<file path="config.mk">
export PLATFORM = asap7
export DESIGN_NAME = park_lane_counter
export DESIGN_NICKNAME = d
export VERILOG_FILES = /design/src/rtl/park_pkg.sv /design/src/rtl/park_lane_fsm.sv /design/src/rtl/park_lane_counter.sv
export SDC_FILE = /design/constraint.sdc
export NUM_CORES = 1
export LEC_CHECK = 0
export ABC_AREA = 1
export BUFFER_PORTS_ARGS = -buffer_cell BUFx2_ASAP7_75t_R
export CORE_MARGIN = 2
export CORE_UTILIZATION = 60
export CORNER = BC
export DETAILED_ROUTE_END_ITERATION = 8
export PLACE_DENSITY = 0.84
export SYNTH_ARGS = -nofsm -noshare
export SYNTH_HDL_FRONTEND = slang
export SYNTH_SLANG_ARGS = --single-unit
</file>
<file path="constraint.sdc">
# times in ps, capacitances in fF
create_clock -name Clk -period 420 [get_ports Clk]
set_clock_uncertainty 20 [all_clocks]
set_input_delay 42 -clock Clk [delete_from_list [all_inputs] [get_ports Clk]]
set_output_delay 42 -clock Clk [all_outputs]
set_load 2 [all_outputs]
</file>
<file path="src/rtl/park_pkg.sv">
// ============================================================================
// park_pkg : lane FSM state encoding and width helpers for park_lane_counter
// Rev 1.0
// ============================================================================
`default_nettype none

package park_pkg;

  localparam int SYNC_STAGES = 2;

  typedef logic [2:0] lane_state_t;

  localparam logic [2:0] ST_IDLE  = 3'd0;
  localparam logic [2:0] ST_EN_O  = 3'd1;
  localparam logic [2:0] ST_EN_OI = 3'd2;
  localparam logic [2:0] ST_EN_I  = 3'd3;
  localparam logic [2:0] ST_EX_I  = 3'd4;
  localparam logic [2:0] ST_EX_OI = 3'd5;
  localparam logic [2:0] ST_EX_O  = 3'd6;

  // Bits needed to hold values 0..n (never less than one bit).
  function automatic int cnt_width(input int n);
    return (n < 1) ? 1 : $clog2(n + 1);
  endfunction

endpackage

`default_nettype wire

</file>
<file path="src/rtl/park_lane_fsm.sv">
// ============================================================================
// park_lane_fsm : one gate - sensor sync/debounce, direction FSM, event pulses
// Rev 1.0
// ============================================================================
`default_nettype none

module park_lane_fsm
  import park_pkg::*;
#(
  parameter int DEB_CYCLES = 4
) (
  input  logic clk_i,
  input  logic rst_n_i,
  input  logic pout_i,
  input  logic pin_i,
  output logic entry_o,
  output logic exit_o
);

  localparam int DW = cnt_width(DEB_CYCLES);

  logic [1:0] raw;
  logic [1:0] deb;

  assign raw = {pout_i, pin_i};

  for (genvar g = 0; g < 2; g++) begin : g_deb
    logic [SYNC_STAGES-1:0] sync_q;
    logic [DW-1:0]          cnt_q;
    logic                   deb_q;

    // Any sample agreeing with the accepted level restarts the stability run.
    always_ff @(posedge clk_i or negedge rst_n_i) begin
      if (!rst_n_i) begin
        sync_q <= '0;
        cnt_q  <= '0;
        deb_q  <= 1'b0;
      end else begin
        sync_q <= {sync_q[SYNC_STAGES-2:0], raw[g]};
        if (sync_q[SYNC_STAGES-1] == deb_q) begin
          cnt_q <= '0;
        end else if (cnt_q == DW'(DEB_CYCLES - 1)) begin
          deb_q <= sync_q[SYNC_STAGES-1];
          cnt_q <= '0;
        end else begin
          cnt_q <= cnt_q + 1'b1;
        end
      end
    end

    assign deb[g] = deb_q;
  end

  lane_state_t state_q, state_d;
  logic        entry_q, entry_d;
  logic        exit_q,  exit_d;

  always_comb begin
    state_d = state_q;
    entry_d = 1'b0;
    exit_d  = 1'b0;
    case (state_q)
      ST_IDLE:  if (deb == 2'b10) state_d = ST_EN_O;
                else if (deb == 2'b01) state_d = ST_EX_I;
      ST_EN_O:  if (deb == 2'b11) state_d = ST_EN_OI;
                else if (deb == 2'b00) state_d = ST_IDLE;
      ST_EN_OI: if (deb == 2'b01) state_d = ST_EN_I;
                else if (deb == 2'b10) state_d = ST_EN_O;
                else if (deb == 2'b00) state_d = ST_IDLE;
      ST_EN_I:  if (deb == 2'b00) begin
                  state_d = ST_IDLE;
                  entry_d = 1'b1;
                end else if (deb == 2'b11) state_d = ST_EN_OI;
      ST_EX_I:  if (deb == 2'b11) state_d = ST_EX_OI;
                else if (deb == 2'b00) state_d = ST_IDLE;
      ST_EX_OI: if (deb == 2'b10) state_d = ST_EX_O;
                else if (deb == 2'b01) state_d = ST_EX_I;
                else if (deb == 2'b00) state_d = ST_IDLE;
      ST_EX_O:  if (deb == 2'b00) begin
                  state_d = ST_IDLE;
                  exit_d  = 1'b1;
                end else if (deb == 2'b11) state_d = ST_EX_OI;
      default:  state_d = ST_IDLE;
    endcase
  end

  always_ff @(posedge clk_i or negedge rst_n_i) begin
    if (!rst_n_i) begin
      state_q <= ST_IDLE;
      entry_q <= 1'b0;
      exit_q  <= 1'b0;
    end else begin
      state_q <= state_d;
      entry_q <= entry_d;
      exit_q  <= exit_d;
    end
  end

  assign entry_o = entry_q;
  assign exit_o  = exit_q;

endmodule

`default_nettype wire

</file>
<file path="src/rtl/park_lane_counter.sv">
// ============================================================================
// park_lane_counter : multi-lane car park occupancy counter with capacity flags
// Rev 1.0
// ============================================================================
`default_nettype none

module park_lane_counter
  import park_pkg::*;
#(
  parameter int LANES      = 2,
  parameter int CNT_W      = 8,
  parameter int CAPACITY   = 200,
  parameter int DEB_CYCLES = 4
) (
  input  logic             Clk,
  input  logic             Reset_n,
  input  logic [LANES-1:0] Pout,
  input  logic [LANES-1:0] Pin,
  input  logic             Clear,
  output logic [CNT_W-1:0] CarCount,
  output logic             Full,
  output logic             Empty,
  output logic [LANES-1:0] EntryPulse,
  output logic [LANES-1:0] ExitPulse,
  output logic             Overflow,
  output logic             Underflow
);

  localparam int PC_W = cnt_width(LANES);
  localparam int SW   = CNT_W + 4;

  for (genvar l = 0; l < LANES; l++) begin : g_lane
    park_lane_fsm #(
      .DEB_CYCLES (DEB_CYCLES)
    ) u_lane (
      .clk_i   (Clk),
      .rst_n_i (Reset_n),
      .pout_i  (Pout[l]),
      .pin_i   (Pin[l]),
      .entry_o (EntryPulse[l]),
      .exit_o  (ExitPulse[l])
    );
  end

  logic [PC_W-1:0]     ent_cnt, ext_cnt;
  logic signed [SW-1:0] sum;
  logic signed [SW-1:0] cap;
  logic [CNT_W-1:0]    count_q, count_d;
  logic                ovf_q, ovf_d;
  logic                udf_q, udf_d;

  always_comb begin
    ent_cnt = '0;
    ext_cnt = '0;
    for (int l = 0; l < LANES; l++) begin
      ent_cnt = ent_cnt + PC_W'(EntryPulse[l]);
      ext_cnt = ext_cnt + PC_W'(ExitPulse[l]);
    end
  end

  // Entries and exits net out first, so only the net result can saturate.
  assign sum = $signed(SW'(count_q)) + $signed(SW'(ent_cnt)) - $signed(SW'(ext_cnt));
  assign cap = $signed(SW'(CAPACITY));

  always_comb begin
    count_d = count_q;
    ovf_d   = ovf_q;
    udf_d   = udf_q;
    if (Clear) begin
      count_d = '0;
      ovf_d   = 1'b0;
      udf_d   = 1'b0;
    end else if (sum > cap) begin
      count_d = CNT_W'(CAPACITY);
      ovf_d   = 1'b1;
    end else if (sum[SW-1]) begin
      count_d = '0;
      udf_d   = 1'b1;
    end else begin
      count_d = sum[CNT_W-1:0];
    end
  end

  always_ff @(posedge Clk or negedge Reset_n) begin
    if (!Reset_n) begin
      count_q <= '0;
      ovf_q   <= 1'b0;
      udf_q   <= 1'b0;
    end else begin
      count_q <= count_d;
      ovf_q   <= ovf_d;
      udf_q   <= udf_d;
    end
  end

  assign CarCount  = count_q;
  assign Full      = (count_q == CNT_W'(CAPACITY));
  assign Empty     = (count_q == '0);
  assign Overflow  = ovf_q;
  assign Underflow = udf_q;

endmodule

`default_nettype wire
</file>
==> metrics.txt <==
# TYPE chip_impl_metric gauge
chip_impl_metric{name="seq_area_frac_synth",unit="%"} 45.3
chip_impl_metric{name="drt-vias-per-instance",unit=""} 5.88
chip_impl_metric{name="grt_max_degree",unit=""} 45
chip_impl_metric{name="ir_worst_vdd",unit="mV"} 3.75
chip_impl_info{name="synth_top_area_cell",value="DFFASRHQNx1_ASAP7_75t_R"} 1
chip_impl_metric{name="core_area",unit="sq um"} 58.8
chip_impl_metric{name="via_count_of_the_first_global_routing_pass",unit=""} 2201
chip_impl_metric{name="max_slew.worst_pin.slew",unit="ps"} 140
chip_impl_metric{name="first_pass_grt_wire_length",unit="microns"} 959
chip_impl_metric{name="timing.hold.ws",unit="ps"} 2.93
chip_impl_info{name="critical-path-slowest-cell",value="FAx1_ASAP7_75t_R"} 1
chip_impl_metric{name="totalPowerFinal",unit="uW"} 840
chip_impl_metric{name="clkLatencyLatePin",unit="ps"} 40
chip_impl_info{name="r2r_start",value="g_lane[0].u_lane.entry_o"} 1
chip_impl_metric{name="drt_pass1_iterations",unit=""} 4
chip_impl_metric{name="total_switching_power",unit="uW"} 376
chip_impl_info{name="cp-startpoint",value="g_lane[0].u_lane.entry_o"} 1
chip_impl_metric{name="synth_top_cell_area_share",unit="%"} 45.3
chip_impl_metric{name="final-hold-violation-count",unit=""} 0
chip_impl_metric{name="critical_path_required",unit="ps"} 435
chip_impl_metric{name="power_density",unit="mW/mm^2"} 19500
chip_impl_info{name="rsz0062_at_grt",value="no"} 1
chip_impl_metric{name="max_freq",unit="MHz"} 2830
chip_impl_metric{name="post_synth_and_or_nand_nor_area_fraction",unit="%"} 23.9
chip_impl_info{name="critPathLaunchType",value="flop"} 1
chip_impl_metric{name="place.detailed.instances",unit=""} 376
chip_impl_metric{name="cell_count_after_synthesis",unit=""} 261
chip_impl_metric{name="p_clk_share",unit="%"} 10.6
chip_impl_metric{name="dr_wl_cell",unit="microns"} 1.41
chip_impl_metric{name="ys_seq_elements",unit=""} 44
chip_impl_metric{name="gr-usage-all-layers",unit="%"} 5.14
chip_impl_info{name="tritoncts_clock_tree",value="built"} 1
chip_impl_metric{name="start_util",unit="%"} 62.7
chip_impl_info{name="cp-end-kind",value="flop"} 1
chip_impl_metric{name="drive_above_1_share",unit="%"} 27.4
chip_impl_metric{name="nets",unit=""} 349
chip_impl_metric{name="cellInternalPower",unit="uW"} 464
chip_impl_metric{name="worst_slew_margin_rel",unit="%"} 56.3
chip_impl_metric{name="fp.dieArea",unit="sq um"} 140
chip_impl_metric{name="post-cts-setup-buffer-count",unit=""} 0
chip_impl_metric{name="timing.critical_path.slowest_cell_delay",unit="ps"} 52
chip_impl_metric{name="first_drt_iteration_drcs",unit=""} 62
chip_impl_info{name="hold_class",value="input pin to flop"} 1
chip_impl_metric{name="fp.dieH",unit="microns"} 11.8
chip_impl_info{name="critPathMostFrequentCell",value="FAx1_ASAP7_75t_R"} 1
chip_impl_metric{name="setup_viol",unit=""} 0
chip_impl_metric{name="routed-via-count",unit=""} 2327
chip_impl_metric{name="wirelength",unit="microns"} 558
chip_impl_metric{name="p_sw_share",unit="%"} 44.8
chip_impl_metric{name="port_buffers",unit=""} 22
chip_impl_metric{name="period_minus_slack",unit="ps"} 353
chip_impl_info{name="clk_root_buffer_cell",value="BUFx2_ASAP7_75t_R"} 1
chip_impl_info{name="hold_path_startpoint",value="Pout[1]"} 1
chip_impl_metric{name="leakage",unit="nW"} 20.6
chip_impl_info{name="combinational_family_with_the_most_area_after_synthesis",value="simple AND/OR/NAND/NOR gates"} 1
chip_impl_metric{name="clock-sinks",unit=""} 44
chip_impl_metric{name="netlist_area",unit="sq um"} 36.9
chip_impl_metric{name="final_cell_count_no_fill",unit=""} 396
chip_impl_metric{name="cts.path.max_buffers",unit=""} 2
chip_impl_metric{name="max-cap-violations",unit=""} 0
chip_impl_metric{name="synth-adder-area-share",unit="%"} 1.66
chip_impl_metric{name="clk_pin_slew",unit="ps"} 27
chip_impl_metric{name="synthesized_area_fraction_occupied_by_ao_oa_aoi_and_oai_cells",unit="%"} 13.2
chip_impl_metric{name="remaining_drc_errors",unit=""} 0
chip_impl_info{name="synth.area.top_cells",value="DFFASRHQNx1_ASAP7_75t_R 45%, INVx1_ASAP7_75t_R 5.8%, XOR2x2_ASAP7_75t_R 5.7%"} 1
chip_impl_metric{name="n_antenna_cell",unit=""} 0
chip_impl_metric{name="detail-route-antenna-nets",unit=""} 0
chip_impl_metric{name="cts_buffers",unit=""} 5
chip_impl_metric{name="io_pins",unit=""} 23
chip_impl_metric{name="hpwl",unit="microns"} 437
chip_impl_metric{name="slew_violations",unit=""} 0
chip_impl_metric{name="final_min_period_over_clock_period",unit="%"} 84.1
chip_impl_metric{name="fp-row-count",unit=""} 28
chip_impl_metric{name="worstPathMaxFanout",unit=""} 5
chip_impl_metric{name="gr-total-overflow",unit=""} 0
chip_impl_metric{name="final_core_utilization",unit="%"} 73.4
chip_impl_metric{name="seqPwrFrac",unit="%"} 28.6
chip_impl_metric{name="syn_to_final_growth",unit="%"} 17.0
chip_impl_metric{name="share_comb_of_total_power",unit="%"} 60.8
chip_impl_metric{name="synth.lib_cells_used.distinct",unit=""} 34
chip_impl_metric{name="synthesis.yosys.warnings",unit=""} 1
chip_impl_metric{name="yosys.area_share.xor_xnor",unit="%"} 7.87
chip_impl_metric{name="worstPathArrival",unit="ps"} 368
chip_impl_metric{name="clock_tree.htree_level_count",unit=""} 2
chip_impl_info{name="run_status",value="complete, no violations"} 1
chip_impl_metric{name="finalWeightedCongestion",unit=""} 0.594
chip_impl_metric{name="die-width",unit="microns"} 11.8
chip_impl_info{name="critical_path.cell_chain",value="INVx1 -> FAx1 -> FAx1 -> INVx1 -> NOR2x2 -> FAx1 -> AND2x2 -> AO21x1 -> NAND2x1 -> NOR2x1 -> OAI21x1 -> NOR3x1"} 1
chip_impl_metric{name="setup_total_negative_slack",unit="ps"} 0
chip_impl_metric{name="synth_area_per_cell",unit="sq um"} 0.141
chip_impl_info{name="worstSetupPathType",value="flop to flop"} 1
per-stage QoR:
step / worst slack [ps] / cell area, sq um
after floorplan: 89.8 / 38.7
after global placement: 78.7 / 41.5
after detailed placement: 67.8 / 41.5
after CTS: 64.9 / 42.9
after global routing: 54.5 / 43.1
final: 66.8 / 43.1
final timing paths:
kind	to	slack [ps]	cells after the start
min	g_lane[1].u_lane.g_deb[1].sync_q[0]	3	3
max reg2reg	CarCount[0]	67	12
min in group asynchronous	g_lane[1].u_lane.g_deb[0].cnt_q[1]	5	1
max in group asynchronous	g_lane[0].u_lane.g_deb[1].cnt_q[1]	346	1
max	CarCount[0]	67	12
min reg2reg	g_lane[1].u_lane.g_deb[1].sync_q[1]	12	1
cell usage in the layout, fill, tap and decap left out, drive strengths merged:
cell / count
OAI21: 7
NAND3: 3
AO221: 2
AND4: 1
DFFASRHQN: 44
NOR3: 5
AO32: 2
FA: 3
OAI22: 1
TIEHI: 44
XNOR2: 5
NOR2: 22
AND5: 1
XOR2: 13
BUF: 41
OR5: 1
OA21: 5
AO21: 22
OR3: 4
AND3: 18
AND2: 12
INV: 55
AOI21: 8
NAND2: 17
OR2: 4
cells in the mapped netlist, drive strengths merged:
cell	n
INV	54
DFFASRHQN	44
AO21	22
NOR2	22
AND3	18
NAND2	17
XOR2	13
AND2	12
AOI21	8
OAI21	7
BUF	6
NOR3	5
OA21	5
XNOR2	5
OR2	4
OR3	4
FA	3
NAND3	3
AO221	2
AO32	2
AND4	1
AND5	1
OAI22	1
OR5	1
TIEHI	1
cell type report:
cell class	instances	area, sq um
multi-input cells	156	17.2
flip-flops and latches	44	16.7
fillers	305	15.7
repair buffers	34	2.48
inverters	54	2.43
tie cells	44	1.92
well taps	56	1.63
clock buffers	7	0.714
clock inverters	1	0.0729
layer usage:
layer	track usage, %	part of all wire (%)	routed length [microns]
M7	0	0	0
M6	0	0	0
M5	1.25	1.8	10
M4	1.70	8.4	47
M3	10.6	52	291
M2	11.4	37	208
what timing repair did:
item / in CTS / in global routing
hold buffers: 9 / 3
gates resized for setup: 0 / 0
endpoints found under the hold margin: 6 / 3
endpoints found under the setup margin: 0 / 0
flip-flops by register name (all words and copies together) (netlist names):
signal	cells
CarCount	8
Overflow	1
Underflow	1
g_lane.u_lane.entry_o	2
g_lane.u_lane.exit_o	2
g_lane.u_lane.g_deb.cnt_q	12
g_lane.u_lane.g_deb.deb_q	4
g_lane.u_lane.g_deb.sync_q	8
g_lane.u_lane.state_q	6
cell families after synthesis:
kind of cell,Yosys count
AOI/OAI and AO/OA,47
xor gates and xnor gates,18
adders and majority gates,3
buffers and inverters,60
DFF,44
other,1
and+or+nand+nor,88
critical path, delay by kind of cell, from the launching register on:
kind / cells / cell delay (ps)
adders and majority gates: 3 / 133
and+or+nand+nor: 5 / 76
DFF: 1 / 45
AOI/OAI and AO/OA: 2 / 43
buffers and inverters: 2 / 30
power by group through the flow:
| stage | combinational, mW | clock, mW | sequential [mW] |
|---|---|---|---|
| after global routing | 0.536 | 0.0949 | 0.244 |
| final | 0.511 | 0.0887 | 0.240 |
| after detailed placement | 0.506 | 0 | 0.244 |
| after floorplan | 0.462 | 0 | 0.235 |
| after global placement | 0.502 | 0 | 0.243 |
| after CTS | 0.511 | 0.0891 | 0.240 |
No activity file was read; power rests on OpenSTA's default activity.
